## src/rtl/mmio_bridge_if.sv

```systemverilog
// -----------------------------------------------------------------------------
// mmio_bridge_if
// Bundles every bus signal around the MMIO bridge: the core-side request and
// response channels plus the timer slot and the generic device slot.
//   master : core / peripheral side (drives requests, resp_ready and slot
//            return data; observes everything the bridge drives)
//   slave  : the bridge itself
// Signals:
//   req_valid/req_ready/req_addr/req_wr/req_wdata    request channel
//   resp_valid/resp_ready/resp_rdata/resp_error      response channel
//   tmr_cen/tmr_wr/tmr_rdata/tmr_error               timer slot
//   dev_cen/dev_wr/dev_addr/dev_wdata/dev_rdata/
//   dev_ready/dev_error                              device slot
// -----------------------------------------------------------------------------
interface mmio_bridge_if #(
  parameter int XLEN = 64
);
  logic            req_valid;
  logic            req_ready;
  logic [XLEN-1:0] req_addr;
  logic            req_wr;
  logic [XLEN-1:0] req_wdata;

  logic            resp_valid;
  logic            resp_ready;
  logic [XLEN-1:0] resp_rdata;
  logic            resp_error;

  logic            tmr_cen;
  logic            tmr_wr;
  logic [XLEN-1:0] tmr_rdata;
  logic            tmr_error;

  logic            dev_cen;
  logic            dev_wr;
  logic [XLEN-1:0] dev_addr;
  logic [XLEN-1:0] dev_wdata;
  logic [XLEN-1:0] dev_rdata;
  logic            dev_ready;
  logic            dev_error;

  modport master (
    output req_valid, req_addr, req_wr, req_wdata, resp_ready,
           tmr_rdata, tmr_error, dev_rdata, dev_ready, dev_error,
    input  req_ready, resp_valid, resp_rdata, resp_error,
           tmr_cen, tmr_wr, dev_cen, dev_wr, dev_addr, dev_wdata
  );

  modport slave (
    input  req_valid, req_addr, req_wr, req_wdata, resp_ready,
           tmr_rdata, tmr_error, dev_rdata, dev_ready, dev_error,
    output req_ready, resp_valid, resp_rdata, resp_error,
           tmr_cen, tmr_wr, dev_cen, dev_wr, dev_addr, dev_wdata
  );
endinterface

```

## src/rtl/mmio_bridge.sv

```systemverilog
// -----------------------------------------------------------------------------
// mmio_bridge
// Single-outstanding bridge from the load/store unit to two peripheral slots.
// A request is latched in IDLE, decoded to the timer slot (one-cycle strobe),
// the device slot (multi-cycle with ready and timeout) or a miss (fault), and
// the result is returned on a valid/ready response channel.
// Ports:
//   clk  rising-edge clock
//   rst  asynchronous active-high reset; drops any in-flight transaction
//   bus  mmio_bridge_if.slave carrying request, response, timer and device
//        signals
// -----------------------------------------------------------------------------
module mmio_bridge #(
  parameter int              XLEN     = 64,
  parameter logic [XLEN-1:0] TMR_BASE = 64'h0200_BFF8,
  parameter logic [XLEN-1:0] TMR_MASK = 64'hFFFF_FFF8,
  parameter logic [XLEN-1:0] DEV_BASE = 64'h1000_0000,
  parameter logic [XLEN-1:0] DEV_MASK = 64'hFFFF_F000,
  parameter int              TIMEOUT  = 16
) (
  input  logic          clk,
  input  logic          rst,
  mmio_bridge_if.slave  bus
);

  localparam int CW = $clog2(TIMEOUT + 1);

  typedef enum logic [1:0] {
    ST_IDLE,
    ST_ACCESS,
    ST_WAIT,
    ST_RESP
  } state_t;

  state_t          r_state;
  state_t          w_next;

  logic [XLEN-1:0] r_addr;
  logic [XLEN-1:0] r_wdata;
  logic            r_wr;
  logic            r_tmr_hit;
  logic            r_dev_hit;
  logic [XLEN-1:0] r_rdata;
  logic            r_error;
  logic [CW-1:0]   r_cnt;

  logic            w_tmr_hit;
  logic            w_dev_hit;
  logic            w_accept;
  logic            w_cap;
  logic [XLEN-1:0] w_cap_rdata;
  logic            w_cap_error;
  logic            w_cnt_clr;
  logic            w_cnt_inc;
  logic            w_dev_active;

  // Timer wins when both windows match the same address.
  assign w_tmr_hit = (bus.req_addr & TMR_MASK) == TMR_BASE;
  assign w_dev_hit = ((bus.req_addr & DEV_MASK) == DEV_BASE) && !w_tmr_hit;
  assign w_accept  = bus.req_valid && (r_state == ST_IDLE);

  // NOTE: state registers use non-blocking assignments so every flop samples
  // the pre-edge values of its neighbours, regardless of process ordering.
  always_ff @(posedge clk or posedge rst) begin
    if (rst) r_state <= ST_IDLE;
    else     r_state <= w_next;
  end

  // NOTE: every signal written here gets a default first, so no path through
  // the case statement leaves one unassigned and infers a latch.
  always_comb begin
    w_next      = r_state;
    w_cap       = 1'b0;
    w_cap_rdata = '0;
    w_cap_error = 1'b0;
    w_cnt_clr   = 1'b0;
    w_cnt_inc   = 1'b0;
    unique case (r_state)
      ST_IDLE: begin
        if (bus.req_valid) w_next = ST_ACCESS;
      end
      ST_ACCESS: begin
        if (r_tmr_hit) begin
          // Stores return zero data; the timer's error still passes through.
          w_cap       = 1'b1;
          w_cap_rdata = r_wr ? '0 : bus.tmr_rdata;
          w_cap_error = bus.tmr_error;
          w_next      = ST_RESP;
        end else if (r_dev_hit) begin
          w_cnt_clr = 1'b1;
          w_next    = ST_WAIT;
        end else begin
          w_cap       = 1'b1;
          w_cap_error = 1'b1;
          w_next      = ST_RESP;
        end
      end
      ST_WAIT: begin
        // Ready is checked first so a completion on the last allowed cycle
        // beats the timeout.
        if (bus.dev_ready) begin
          w_cap       = 1'b1;
          w_cap_rdata = r_wr ? '0 : bus.dev_rdata;
          w_cap_error = bus.dev_error;
          w_next      = ST_RESP;
        end else if (r_cnt == CW'(TIMEOUT - 1)) begin
          // This cycle's increment would reach TIMEOUT: give up.
          w_cap       = 1'b1;
          w_cap_error = 1'b1;
          w_next      = ST_RESP;
        end else begin
          w_cnt_inc = 1'b1;
        end
      end
      ST_RESP: begin
        if (bus.resp_ready) w_next = ST_IDLE;
      end
      default: w_next = ST_IDLE;
    endcase
  end

  always_ff @(posedge clk or posedge rst) begin
    if (rst) begin
      r_addr    <= '0;
      r_wdata   <= '0;
      r_wr      <= 1'b0;
      r_tmr_hit <= 1'b0;
      r_dev_hit <= 1'b0;
      r_rdata   <= '0;
      r_error   <= 1'b0;
      r_cnt     <= '0;
    end else begin
      if (w_accept) begin
        r_addr    <= bus.req_addr;
        r_wdata   <= bus.req_wdata;
        r_wr      <= bus.req_wr;
        r_tmr_hit <= w_tmr_hit;
        r_dev_hit <= w_dev_hit;
      end
      if (w_cap) begin
        r_rdata <= w_cap_rdata;
        r_error <= w_cap_error;
      end
      if (w_cnt_clr)      r_cnt <= '0;
      else if (w_cnt_inc) r_cnt <= r_cnt + CW'(1);
    end
  end

  // Outputs decode state and latches only; nothing here depends on req_*.
  assign w_dev_active = ((r_state == ST_ACCESS) && r_dev_hit) || (r_state == ST_WAIT);

  assign bus.req_ready  = (r_state == ST_IDLE);
  assign bus.resp_valid = (r_state == ST_RESP);
  assign bus.resp_rdata = r_rdata;
  assign bus.resp_error = r_error;

  assign bus.tmr_cen    = (r_state == ST_ACCESS) && r_tmr_hit;
  assign bus.tmr_wr     = (r_state == ST_ACCESS) && r_tmr_hit && r_wr;

  assign bus.dev_cen    = w_dev_active;
  assign bus.dev_wr     = w_dev_active && r_wr;
  assign bus.dev_addr   = w_dev_active ? r_addr  : '0;
  assign bus.dev_wdata  = w_dev_active ? r_wdata : '0;

endmodule

```

## src/flat_wrapper.sv

```systemverilog
// flat-port wrapper written by rule: the top's interface ports become plain ports
module mmio_bridge_flat 
#(
  parameter int              XLEN     = 64,
  parameter logic [XLEN-1:0] TMR_BASE = 64'h0200_BFF8,
  parameter logic [XLEN-1:0] TMR_MASK = 64'hFFFF_FFF8,
  parameter logic [XLEN-1:0] DEV_BASE = 64'h1000_0000,
  parameter logic [XLEN-1:0] DEV_MASK = 64'hFFFF_F000,
  parameter int              TIMEOUT  = 16
)
  (clk, rst, bus_req_valid, bus_req_addr, bus_req_wr, bus_req_wdata, bus_resp_ready, bus_tmr_rdata, bus_tmr_error, bus_dev_rdata, bus_dev_ready, bus_dev_error, bus_req_ready, bus_resp_valid, bus_resp_rdata, bus_resp_error, bus_tmr_cen, bus_tmr_wr, bus_dev_cen, bus_dev_wr, bus_dev_addr, bus_dev_wdata);
  mmio_bridge_if #(.XLEN(XLEN)) bus_i ();
  input  logic clk;
  input  logic rst;
  input wire logic [$bits(bus_i.req_valid)-1:0] bus_req_valid;
  input wire logic [$bits(bus_i.req_addr)-1:0] bus_req_addr;
  input wire logic [$bits(bus_i.req_wr)-1:0] bus_req_wr;
  input wire logic [$bits(bus_i.req_wdata)-1:0] bus_req_wdata;
  input wire logic [$bits(bus_i.resp_ready)-1:0] bus_resp_ready;
  input wire logic [$bits(bus_i.tmr_rdata)-1:0] bus_tmr_rdata;
  input wire logic [$bits(bus_i.tmr_error)-1:0] bus_tmr_error;
  input wire logic [$bits(bus_i.dev_rdata)-1:0] bus_dev_rdata;
  input wire logic [$bits(bus_i.dev_ready)-1:0] bus_dev_ready;
  input wire logic [$bits(bus_i.dev_error)-1:0] bus_dev_error;
  output wire logic [$bits(bus_i.req_ready)-1:0] bus_req_ready;
  output wire logic [$bits(bus_i.resp_valid)-1:0] bus_resp_valid;
  output wire logic [$bits(bus_i.resp_rdata)-1:0] bus_resp_rdata;
  output wire logic [$bits(bus_i.resp_error)-1:0] bus_resp_error;
  output wire logic [$bits(bus_i.tmr_cen)-1:0] bus_tmr_cen;
  output wire logic [$bits(bus_i.tmr_wr)-1:0] bus_tmr_wr;
  output wire logic [$bits(bus_i.dev_cen)-1:0] bus_dev_cen;
  output wire logic [$bits(bus_i.dev_wr)-1:0] bus_dev_wr;
  output wire logic [$bits(bus_i.dev_addr)-1:0] bus_dev_addr;
  output wire logic [$bits(bus_i.dev_wdata)-1:0] bus_dev_wdata;
  assign bus_i.req_valid = bus_req_valid;
  assign bus_i.req_addr = bus_req_addr;
  assign bus_i.req_wr = bus_req_wr;
  assign bus_i.req_wdata = bus_req_wdata;
  assign bus_i.resp_ready = bus_resp_ready;
  assign bus_i.tmr_rdata = bus_tmr_rdata;
  assign bus_i.tmr_error = bus_tmr_error;
  assign bus_i.dev_rdata = bus_dev_rdata;
  assign bus_i.dev_ready = bus_dev_ready;
  assign bus_i.dev_error = bus_dev_error;
  assign bus_req_ready = bus_i.req_ready;
  assign bus_resp_valid = bus_i.resp_valid;
  assign bus_resp_rdata = bus_i.resp_rdata;
  assign bus_resp_error = bus_i.resp_error;
  assign bus_tmr_cen = bus_i.tmr_cen;
  assign bus_tmr_wr = bus_i.tmr_wr;
  assign bus_dev_cen = bus_i.dev_cen;
  assign bus_dev_wr = bus_i.dev_wr;
  assign bus_dev_addr = bus_i.dev_addr;
  assign bus_dev_wdata = bus_i.dev_wdata;
  mmio_bridge #(.XLEN(XLEN), .TMR_BASE(TMR_BASE), .TMR_MASK(TMR_MASK), .DEV_BASE(DEV_BASE), .DEV_MASK(DEV_MASK), .TIMEOUT(TIMEOUT)) u_core (.clk(clk), .rst(rst), .bus(bus_i));
endmodule
```

## config.mk

```make
export PLATFORM = ihp-sg13g2
export DESIGN_NAME = mmio_bridge_flat
export DESIGN_NICKNAME = d
export VERILOG_FILES = /design/src/rtl/mmio_bridge_if.sv /design/src/rtl/mmio_bridge.sv /design/src/flat_wrapper.sv
export SDC_FILE = /design/constraint.sdc
export NUM_CORES = 1
export LEC_CHECK = 0
export ABC_AREA = 1
export BUFFER_PORTS_ARGS = -buffer_cell sg13g2_buf_2
export CORE_MARGIN = 30
export CORE_UTILIZATION = 30
export CTS_CLUSTER_DIAMETER = 100
export DETAILED_ROUTE_END_ITERATION = 7
export PLACE_DENSITY = 0.5
export SLEW_MARGIN = 20
export SYNTH_ARGS = -nofsm -noshare
export SYNTH_HDL_FRONTEND = slang
export SYNTH_SLANG_ARGS = --single-unit
export TNS_END_PERCENT = 20
```

## constraint.sdc

```tcl
create_clock -name clk -period 10 [get_ports clk]
set_input_delay 2 -clock clk [delete_from_list [all_inputs] [get_ports clk]]
set_output_delay 2 -clock clk [all_outputs]
set_load 0.01 [all_outputs]
```

==> metrics.md, run 1 <==
| Metric | Value |
|---|---|
| Outcome | finished, final reports clean |
| Mapped Area | 0.0176 mm2 |
| Detail Route Metal4 WL | 258 um |
| Combinational Power Share | 29.5% |
| I/O pin count | 463 |
| Setup_tns | 0 ns |
| Worst min-delay path category | flop to flop |
| Fin nets | 1893 |
| Max VDD drop | 2700 uV |
| Clock share of power | 20.3% |
| HPWL Detailed | 46.9 mm |
| Power per cell area | 148 mW/mm2 |
| Std-Cell Rows | 63 |
| Final hold vios | 0 |
| Arr. time, crit path | 2.13 ns |
| Die height | 302 um |
| Synthesis-to-finish area growth | 32.7% |
| Worst-Skew Late Latency | 0.30 ns |
| Syn Nets | 1336 |
| Number of global-route vias before repair | 9824 |
| Largest net degree at the start of global routing | 9 |
| Syn Inst Count | 1072 |
| Max-fanout violation count | 0 |
| Seq pwr share | 50.2% |
| Startpoint types | flop |
| GPL Wtd Cong | 0.643 |
| Initial antenna violation count | 0 |
| Hold-fix buffers, CTS | 0 |
| First-pass GRT wire length | 75.5 mm |
| Period utilisation layout | 41.3% |
| Drt drc | 0 |
| Remaining antenna violation count | 0 |
| Critical Path RT | 8.00 ns |
| DRT iter0 DRCs | 325 |
| Tot GR Track Use | 7.50% |
| Resized cells post-CTS | 0 |
| Residual overflow from global routing | 0 |
| Total Wirelength | 54.7 mm |
| Max Cap Violations | 0 |
| Port bufs | 462 |
| Worst-margin pin slew | 0.243 ns |
| RSZ-0062 raised after global routing | false |
| Leakage power | 2270 nW |
| Synth Area per Inst | 16.4 um2 |
| Total Power | 3.44 mW |
| CTS buffer count | 31 |
| Seq cells post-synth | 203 |
| Share of post-route cells with drive strength above 1 | 31.0% |
| Setup CP Type | flop to primary output |
| DR WL Metal3 | 29.0 mm |
| Crit Path Max Fanout | 8 |
| Vias per cell | 5.40 |
| Metal2 WL | 25.4 mm |
| Nature of the critical path endpoint | primary output |
| CTS Root Cell | buf_8 |
| Final setup viols | 0 |
| Peak Freq | 242 MHz |
| Dominant synthesized flop cell | dfrbpq_1 |
| Fin. max-slew vios | 0 |
| H-tree Lvls | 2 |
| Bufs on Longest Clock Path | 3 |
| Seq/Total Area, Yosys | 56.6% |
| Die X-Extent | 302 um |
| Synth cell types | 25 |
| Via Count | 8796 |
| Postcts setup bufs | 0 |
| Avg WL per Cell | 33.5 um |
| Diode count | 0 |
| Initial Util | 30.6% |
| CTS tree | built |
| Clock sinks | 203 |
| Net Sw Power | 0.917 mW |
| Worst Skew | 0.00393 ns |
| Internal power | 2.52 mW |
| Tap cell count | 0 |
| Slew Limit Headroom | 90.3% |
| DIE AREA | 0.0913 mm2 |
| Switching share of power | 26.6% |
| Yosys warns | 1 |
| Clk pin slew, worst setup/hold paths | 0.03 ns |
| Area of the core | 0.0575 mm2 |
| DR pass1 iterations | 4 |
| Crit path time final | 4.13 ns |
[sequential cells by signal (all words and copies together), names as in the netlist]
signal,cells
u_core.r_addr,64
u_core.r_tmr_hit,1
u_core.bus.resp_rdata,64
u_core.r_wr,1
u_core.r_wdata,64
u_core.r_state,2
u_core.bus.resp_error,1
u_core.r_cnt,5
u_core.r_dev_hit,1
[placed cells by master (no fill, tap or decap)]
cell / Yosys / final
mux2_1: 34 / 34
nor4_1: 2 / 2
o21ai_1: 89 / 89
a21oi_1: 11 / 11
nor2_2: 4 / 4
xnor2_1: 1 / 1
buf_16: 0 / 29
buf_1: 12 / 137
nor2b_1: 46 / 46
nand2_1: 171 / 171
nand4_1: 2 / 2
buf_8: 8 / 5
inv_1: 111 / 111
a22oi_1: 64 / 64
nor2b_2: 1 / 1
dfrbpq_1: 203 / 203
inv_2: 2 / 2
nand3_1: 77 / 77
xor2_1: 2 / 2
nor3_1: 7 / 7
nand2b_1: 65 / 65
nor2_1: 102 / 102
a21oi_2: 1 / 1
nand2_2: 2 / 2
buf_2: 37 / 462
[layout make-up]
| class | instances | area (um2) |
|---|---|---|
| Inverter | 113 | 619 |
| Multi-Input combinational cell | 681 | 6150 |
| Timing Repair Buffer | 599 | 5190 |
| Clock buffer | 34 | 1430 |
| Sequential cell | 203 | 9940 |
| Fill cell | 3655 | 34200 |
[power groups by stage]
stage	clock network, mW	logic [mW]	registers (mW)
floorplan	0	0.568	1.75
global placement	0	1.04	1.73
detailed placement	0	1.03	1.74
CTS	0.710	1.03	1.73
global route	0.738	1.13	1.76
finish	0.699	1.02	1.73
[routing by layer]
layer | part of all wire, % | GRT usage [%] | up-vias
Metal5 | 0 | 0 | -
Metal4 | 0.47 | 0 | 0
Metal3 | 53 | 14.4 | 40
Metal2 | 46 | 15.6 | 4016
Metal1 | - | - | 4740
[final timing paths]
| check | from | slack, ns | cells past startpoint | end |
|---|---|---|---|---|
| hold / removal | u_core.bus.resp_rdata[49]$_DFFE_PP0P_ | 0.29 | 2 | u_core.bus.resp_rdata[49]$_DFFE_PP0P_ |
| max in group asynchronous | rst | 6.65 | 8 | u_core.r_addr[3]$_DFFE_PP0P_ |
| min in group asynchronous | rst | 2.02 | 2 | u_core.r_wdata[7]$_DFFE_PP0P_ |
| setup / recovery | u_core.r_state[1]$_DFFE_PP0P_ | 5.87 | 13 | bus_dev_addr[42] |
| hold reg to reg | u_core.bus.resp_rdata[49]$_DFFE_PP0P_ | 0.29 | 2 | u_core.bus.resp_rdata[49]$_DFFE_PP0P_ |
| setup reg to reg | u_core.r_state[0]$_DFFE_PP0P_ | 7.75 | 11 | u_core.r_wdata[37]$_DFFE_PP0P_ |
[kinds of logic after synthesis]
group,after synthesis,synth area share (%)
muxes,34,3.51
and+or+nand+nor,479,22.0
AOI/OAI and AO/OA,165,9.19
DFF,203,56.6
xor gates and xnor gates,3,0.248
buffers and inverters,188,8.48
[synth_stat cells (all sizes together), types with 7 or more instances]
master	count	share of area, %
a22oi	64	3.9
nor2	106	4.5
nand2	173	7.2
nor3	7	0.36
nor2b	47	2.4
o21ai	89	4.6
nand2b	65	3.4
nand3	77	4.0
buf	75	5.0
inv	113	3.5
mux2	34	3.5
a21oi	12	0.65
dfrbpq	203	57
[critical path: stages, from the launching register on]
cell      delay [ns]
dfrbpq_1        0.21
inv_1           0.05
nor2_2          0.05
inv_1           0.08
nand2_1         0.10
inv_2           0.07
buf_1           0.17
buf_1           0.21
buf_1           0.24
buf_1           0.16
buf_1           0.15
buf_1           0.17
nor2b_1         0.06
buf_2           0.09
[through the flow]
step	worst slack (ns)	cell area, um2	std cells	util [%]	hold WS (ns)
3_3_place_gp	5.94	21900	1596	38.1	0.280
4_1_cts	5.76	23300	1630	40.6	0.292
2_1_floorplan	4.35	17600	1072	-	0.279
3_5_place_dp	5.87	21900	1596	38.1	0.283
5_1_grt	5.59	23300	1630	40.6	0.302
6_report	5.87	23300	1630	40.6	0.288
No activity file was read; power rests on OpenSTA's default activity.
==> run 2, diff against run 1 <==
Settings changed: PLACE_DENSITY 0.5 to 0.52.
Clock period 10 ns to 3.77 ns, I/O delays scaled along.
==> metrics.md, run 2 (synthesis results as in run 1) <==
| Metric | Value |
|---|---|
| Initial Util | 30.6% (unchanged) |
| Slew Limit Headroom | 89.7% (-0.64 points) |
| Arr. time, crit path | 1.70 ns (-0.43 ns) |
| Std-Cell Rows | 63 (unchanged) |
| Startpoint types | flop |
| Power per cell area | 391 mW/mm2 (+160%) |
| Top Metal Used | Metal4 |
| CTS tree | built |
| Final hold vios | 0 (unchanged) |
| Leakage power | 2260 nW (-0.12%) |
| First-pass GRT wire length | 75.4 mm (-0.19%) |
| Clock sinks | 203 (unchanged) |
| Hold-fix buffers, CTS | 0 (unchanged) |
| GPL Wtd Cong | 0.644 (about the same) |
| Reg area | 0.00994 mm2 (unchanged) |
| Max-fanout violation count | 0 (unchanged) |
| Total Wirelength | 54.7 mm (about the same) |
| Tap cell count | 0 (unchanged) |
| RSZ-0062 raised after global routing | false |
| Crit path time final | 2.45 ns |
| Port bufs | 462 (unchanged) |
| Period utilisation layout | 65.1% |
| Share of post-route cells with drive strength above 1 | 31.1% (+0.093 points) |
| Final WS setup | 1.32 ns (-4.55 ns) |
| Top Family by Delay on Critical Path | buffers and inverters |
| I/O pin count | 463 (unchanged) |
| Tot GR Track Use | 7.48% (-0.013 points) |
| Worst-Skew Late Latency | 0.30 ns (about the same) |
| Post-route cell area | 0.0234 mm2 (+0.28%) |
| Avg WL per Cell | 33.4 um (-0.42%) |
| Diode count | 0 (unchanged) |
| Initial antenna violation count | 0 (unchanged) |
| Max VDD drop | 7680 uV (+180%) |
| Drt drc | 0 (unchanged) |
| Critical Path Most Common Cell | buf_1 |
| Synthesis-to-finish area growth | 33.0% |
| CTS Root Cell | buf_8 |
| Fillers | 3655 (unchanged) |
| Clk pin slew, worst setup/hold paths | 0.03 ns (about the same) |
| Die X-Extent | 302 um (unchanged) |
| Vias per cell | 5.41 (+0.28%) |
| Via Count | 8864 (+0.77%) |
| HPWL Detailed | 46.9 mm (about the same) |
| Dpl cells | 1604 (+0.50%) |
| Postcts setup bufs | 0 (unchanged) |
| Setup_tns | 0 ns (unchanged) |
| Setup CP Type | flop to primary output |
| DRT iter0 DRCs | 347 (+6.8%) |
| Detail Route Metal4 WL | 400 um (+55%) |
| Post-DP Area | 0.0220 mm2 (+0.30%) |
| Residual overflow from global routing | 0 (unchanged) |
| Bufs on Longest Clock Path | 3 (unchanged) |
| Largest net degree at the start of global routing | 9 (unchanged) |
| Peak Freq | 408 MHz |
| Crit Path Max Fanout | 7 (-1) |
| Worst-margin pin slew | 0.259 ns (+0.0159 ns) |
| DR WL Metal3 | 28.5 mm (-1.6%) |
| Multi-input gate area | 0.00615 mm2 (unchanged) |
| DR pass1 iterations | 4 (unchanged) |
| Final setup viols | 0 (unchanged) |
| Remaining antenna violation count | 0 (unchanged) |
| WP buf/inv | 7 (-3) |
| Fin. max-slew vios | 0 (unchanged) |
| Post-Route Utilization | 40.7% (+0.11 points) |
| DIE AREA | 0.0913 mm2 (unchanged) |
| Metal2 WL | 25.8 mm (+1.4%) |
| Commonest non-fill, non-tap cell in the layout | buf_2 |
| CTS buffer count | 31 (unchanged) |
| CP max-delay cell | dfrbpq_1 |
| Fin Hold WS | 0.287 ns (-0.000960 ns) |
| Critical Path RT | 3.02 ns (-4.98 ns) |
| CP cell instances | inv_1, nor2_2, inv_1, nand2_1, inv_2, buf_1, buf_1, buf_1, nor2_1, buf_2 |
| Area of the core | 0.0575 mm2 (unchanged) |
| Worst min-delay path category | flop to flop |
| Nature of the critical path endpoint | primary output |
| Most frequent cells in the layout | buf_2 (465), dfrbpq_1 (203), nand2_1 (171) |
| Worst Skew | 0.0101 ns (+0.00616 ns) |
| Outcome | finished, final reports clean |
| Resized cells post-CTS | 0 (unchanged) |
| Pre-CTS setup slack | 1.53 ns (-4.33 ns) |
| Number of global-route vias before repair | 9691 (-1.4%) |
| H-tree Lvls | 2 (unchanged) |
| Fin nets | 1901 (+0.42%) |
| Total Power | 9.14 mW (+170%) |
| Max Cap Violations | 0 (unchanged) |
| Fin cells | 1638 (+0.49%) |
| Die height | 302 um (unchanged) |
| Critical path's largest stage delay | 0.22 ns (-0.02 ns) |
==> run 2: cell count changes in the layout (fill, tap and decap cells not counted) <==
| cell | delta |
|---|---|
| inv_2 | +1 |
| inv_1 | -1 |
| buf_2 | +3 |
| buf_1 | +5 |
==> run 2: metal layers <==
metal   GRT usage [%]  up-vias
Metal1              -     4764
Metal2           15.9     4036
Metal3           14.1       64
Metal4              0        0
Metal5              0        -
==> run 2: worst reg2reg max path, stage delays in order (launching register included) <==
cell and delay [ns]:
dfrbpq_1 0.22, inv_1 0.07, nor2_2 0.07, inv_2 0.06
nor2_2 0.20, buf_1 0.23, buf_1 0.18, buf_1 0.16
buf_1 0.16, buf_1 0.14, a22oi_1 0.09, nand2b_1 0.14
nand2_1 0.06
==> run 2: path summary, 6_finish.rpt <==
path	start	endpoint	slack (ns)	cells past startpoint
worst max register to register	u_core.r_state[0]$_DFFE_PP0P_	u_core.bus.resp_rdata[61]$_DFFE_PP0P_	1.88	12
worst min-delay path	u_core.bus.resp_rdata[53]$_DFFE_PP0P_	u_core.bus.resp_rdata[53]$_DFFE_PP0P_	0.29	2
max in group asynchronous	rst	u_core.r_wdata[25]$_DFFE_PP0P_	2.15	6
worst max-delay path	u_core.r_state[1]$_DFFE_PP0P_	bus_dev_wdata[50]	1.32	10
min in group asynchronous	rst	u_core.bus.resp_rdata[21]$_DFFE_PP0P_	0.69	2
worst min register to register	u_core.bus.resp_rdata[53]$_DFFE_PP0P_	u_core.bus.resp_rdata[53]$_DFFE_PP0P_	0.29	2
==> run 2: final cells by class <==
class	count	area share [%]
clock buffers	34	6.13
inverters	113	2.65
multi-input cells	681	26.3
flip-flops and latches	203	42.5
repair buffers	607	22.4
==> run 2: where the power goes <==
group	internal [mW]	switching (mW)	total, mW
Clock	1.21	0.634	1.84
Sequential	4.33	0.264	4.60
Combinational	1.16	1.54	2.70
==> run 3, diff against run 2 <==
Clock period 3.77 ns to 2.1 ns, I/O delays scaled along.
==> metrics.md, run 3 (synthesis results as in run 1) <==
| Metric | Value |
|---|---|
| Outcome | finished, final reports clean |
| Clk pin slew, worst setup/hold paths | 0.03 ns (about the same) |
| Remaining antenna violation count | 0 (unchanged) |
| Levels on crit path | 10 (unchanged) |
| Min-delay src | bus_req_addr[44] |
| RSZ-0062 raised after global routing | false |
| Final hold vios | 0 (unchanged) |
| Power per cell area | 699 mW/mm2 (+79%) |
| Slew Limit Headroom | 89.4% (-0.33 points) |
| Fillers | 3632 (-0.63%) |
| CP cell instances | inv_1, nor2_2, inv_1, nand2_1, inv_2, buf_2, buf_2, buf_1, nor2b_1, buf_2 |
| Most frequent cells in the layout | buf_2 (477), dfrbpq_1 (203), nand2_1 (171) |
| Worst setup path startpoint | u_core.r_state[1]$_DFFE_PP0P_ |
| DR pass1 iterations | 4 (unchanged) |
| CP max-delay cell | dfrbpq_1 |
| Worst-Skew Late Latency | 0.30 ns (about the same) |
| H-tree Lvls | 2 (unchanged) |
| Setup_tns | 0 ns (unchanged) |
| Port bufs | 462 (unchanged) |
| Worst-margin pin slew | 0.267 ns (+0.00823 ns) |
| R2R depth | 10 (-2) |
| Final setup viols | 0 (unchanged) |
| Die height | 302 um (unchanged) |
| Clock sinks | 203 (unchanged) |
| Arr. time, crit path | 1.50 ns (-0.20 ns) |
| Postcts setup bufs | 0 (unchanged) |
| Crit Path Max Fanout | 8 (+1) |
| Largest net degree at the start of global routing | 9 (unchanged) |
| Setup CP Type | flop to primary output |
| Tot GR Track Use | 7.53% (+0.044 points) |
| Hold path cells | 3 (+1) |
| Peak Freq | 521 MHz |
| Die X-Extent | 302 um (unchanged) |
| GPL Wtd Cong | 0.630 (-2.2%) |
| CTS buffer count | 31 (unchanged) |
| Startpoint types | flop |
| Initial Util | 30.6% (unchanged) |
| Vias per cell | 5.36 (-0.92%) |
| Total Wirelength | 54.9 mm (+0.44%) |
| Diode count | 0 (unchanged) |
| Synthesis-to-finish area growth | 34.3% |
| WP buf/inv | 7 (unchanged) |
| Post-Route Utilization | 41.1% (+0.38 points) |
| Fin cells | 1657 (+1.2%) |
| Critical Path RT | 1.68 ns (-1.34 ns) |
| Critical Path Most Common Cell | buf_2 |
| CTS tree | built |
| Critical R2R Launch | u_core.r_state[1]$_DFFE_PP0P_ |
| Max-fanout violation count | 0 (unchanged) |
| Top Family by Delay on Critical Path | buffers and inverters |
| Residual overflow from global routing | 0 (unchanged) |
| Std-Cell Rows | 63 (unchanged) |
| Via Count | 8884 (+0.23%) |
| Tap cell count | 0 (unchanged) |
| Commonest non-fill, non-tap cell in the layout | buf_2 |
| Area of the core | 0.0575 mm2 (unchanged) |
| Leakage power | 2260 nW (-0.35%) |
| DRT iter0 DRCs | 362 (+4.3%) |
| Resized cells post-CTS | 0 (unchanged) |
| Max Cap Violations | 0 (unchanged) |
| Fin. max-slew vios | 0 (unchanged) |
| Dpl cells | 1623 (+1.2%) |
| Initial antenna violation count | 0 (unchanged) |
| Worst min-delay path category | primary input to flop |
| Avg WL per Cell | 33.2 um (-0.71%) |
| Number of global-route vias before repair | 9790 (+1.0%) |
| First-pass GRT wire length | 75.4 mm (about the same) |
| Nature of the critical path endpoint | primary output |
| Share of post-route cells with drive strength above 1 | 31.7% (+0.61 points) |
| I/O pin count | 463 (unchanged) |
| DIE AREA | 0.0913 mm2 (unchanged) |
| Crit path time final | 1.92 ns |
| Critical path's largest stage delay | 0.22 ns (about the same) |
| Drt drc | 0 (unchanged) |
| Bufs on Longest Clock Path | 3 (unchanged) |
| HPWL Detailed | 47.1 mm (+0.29%) |
| Period utilisation layout | 91.4% |
| Hold-fix buffers, CTS | 0 (unchanged) |
| CTS Root Cell | buf_8 |
| Worst Skew | 0.00779 ns (-0.00230 ns) |
| Max VDD drop | 12600 uV (+64%) |
| Fin nets | 1920 (+1.0%) |
run 3: cell types whose count changed in the layout (fill, tap and decap cells not counted):
cell   before  now
buf_2     465  477
buf_1     142  145
buf_8       5    8
buf_4       0    1
inv_2       3    2
inv_4       0    1
run 3: area by class of cell:
cell class	instances	area (um2)	area share, %
timing repair buffer	626	5460	23.1
multi-input combinational	681	6150	26.0
sequential	203	9940	42.1
inverter	113	624	2.64
clock buffer	34	1430	6.07
run 3: path summary, 6_finish.rpt:
kind | slack [ns] | to
worst max-delay path | 0.18 | bus_dev_addr[22]
worst min-delay path | 0.28 | u_core.r_addr[44]$_DFFE_PP0P_
worst max register to register | 0.58 | u_core.bus.resp_rdata[23]$_DFFE_PP0P_
worst min register to register | 0.29 | u_core.bus.resp_rdata[38]$_DFFE_PP0P_
max in group asynchronous | 1.08 | u_core.bus.resp_rdata[50]$_DFFE_PP0P_
min in group asynchronous | 0.48 | u_core.r_wdata[46]$_DFFE_PP0P_
run 3: routing by layer:
layer   track usage (%)  vias up  wire [um]
Metal1                -     4794          -
Metal2             16.1     4016      25800
Metal3             14.1       69      28400
Metal4                0        5        725
Metal5                0        -         12
run 3: power breakdown:
group	internal, mW	switching, mW
clock network	2.17	1.15
logic	2.14	2.79
registers	7.78	0.477
run 3: worst reg2reg max path, delay by kind of cell, from the launching register on:
kind            cells  stage delay, ns
buf+inv             5            0.62
simple gates        4            0.46
flops               1            0.22
compound gates      1            0.11
run 3: through the flow:
stage | setup slack, ns | hold WS [ns] | cell area [um2] | power [mW]
after CTS | 0.129 | 0.247 | 23600 | 16.6
after global routing | 0.0162 | 0.248 | 23600 | 17.3
final | 0.180 | 0.279 | 23600 | 16.5
after floorplan | 0.581 | 0.279 | 17600 | 11.0
after global placement | 0.458 | 0.280 | 22200 | 13.3
after detailed placement | 0.459 | 0.285 | 22200 | 13.3
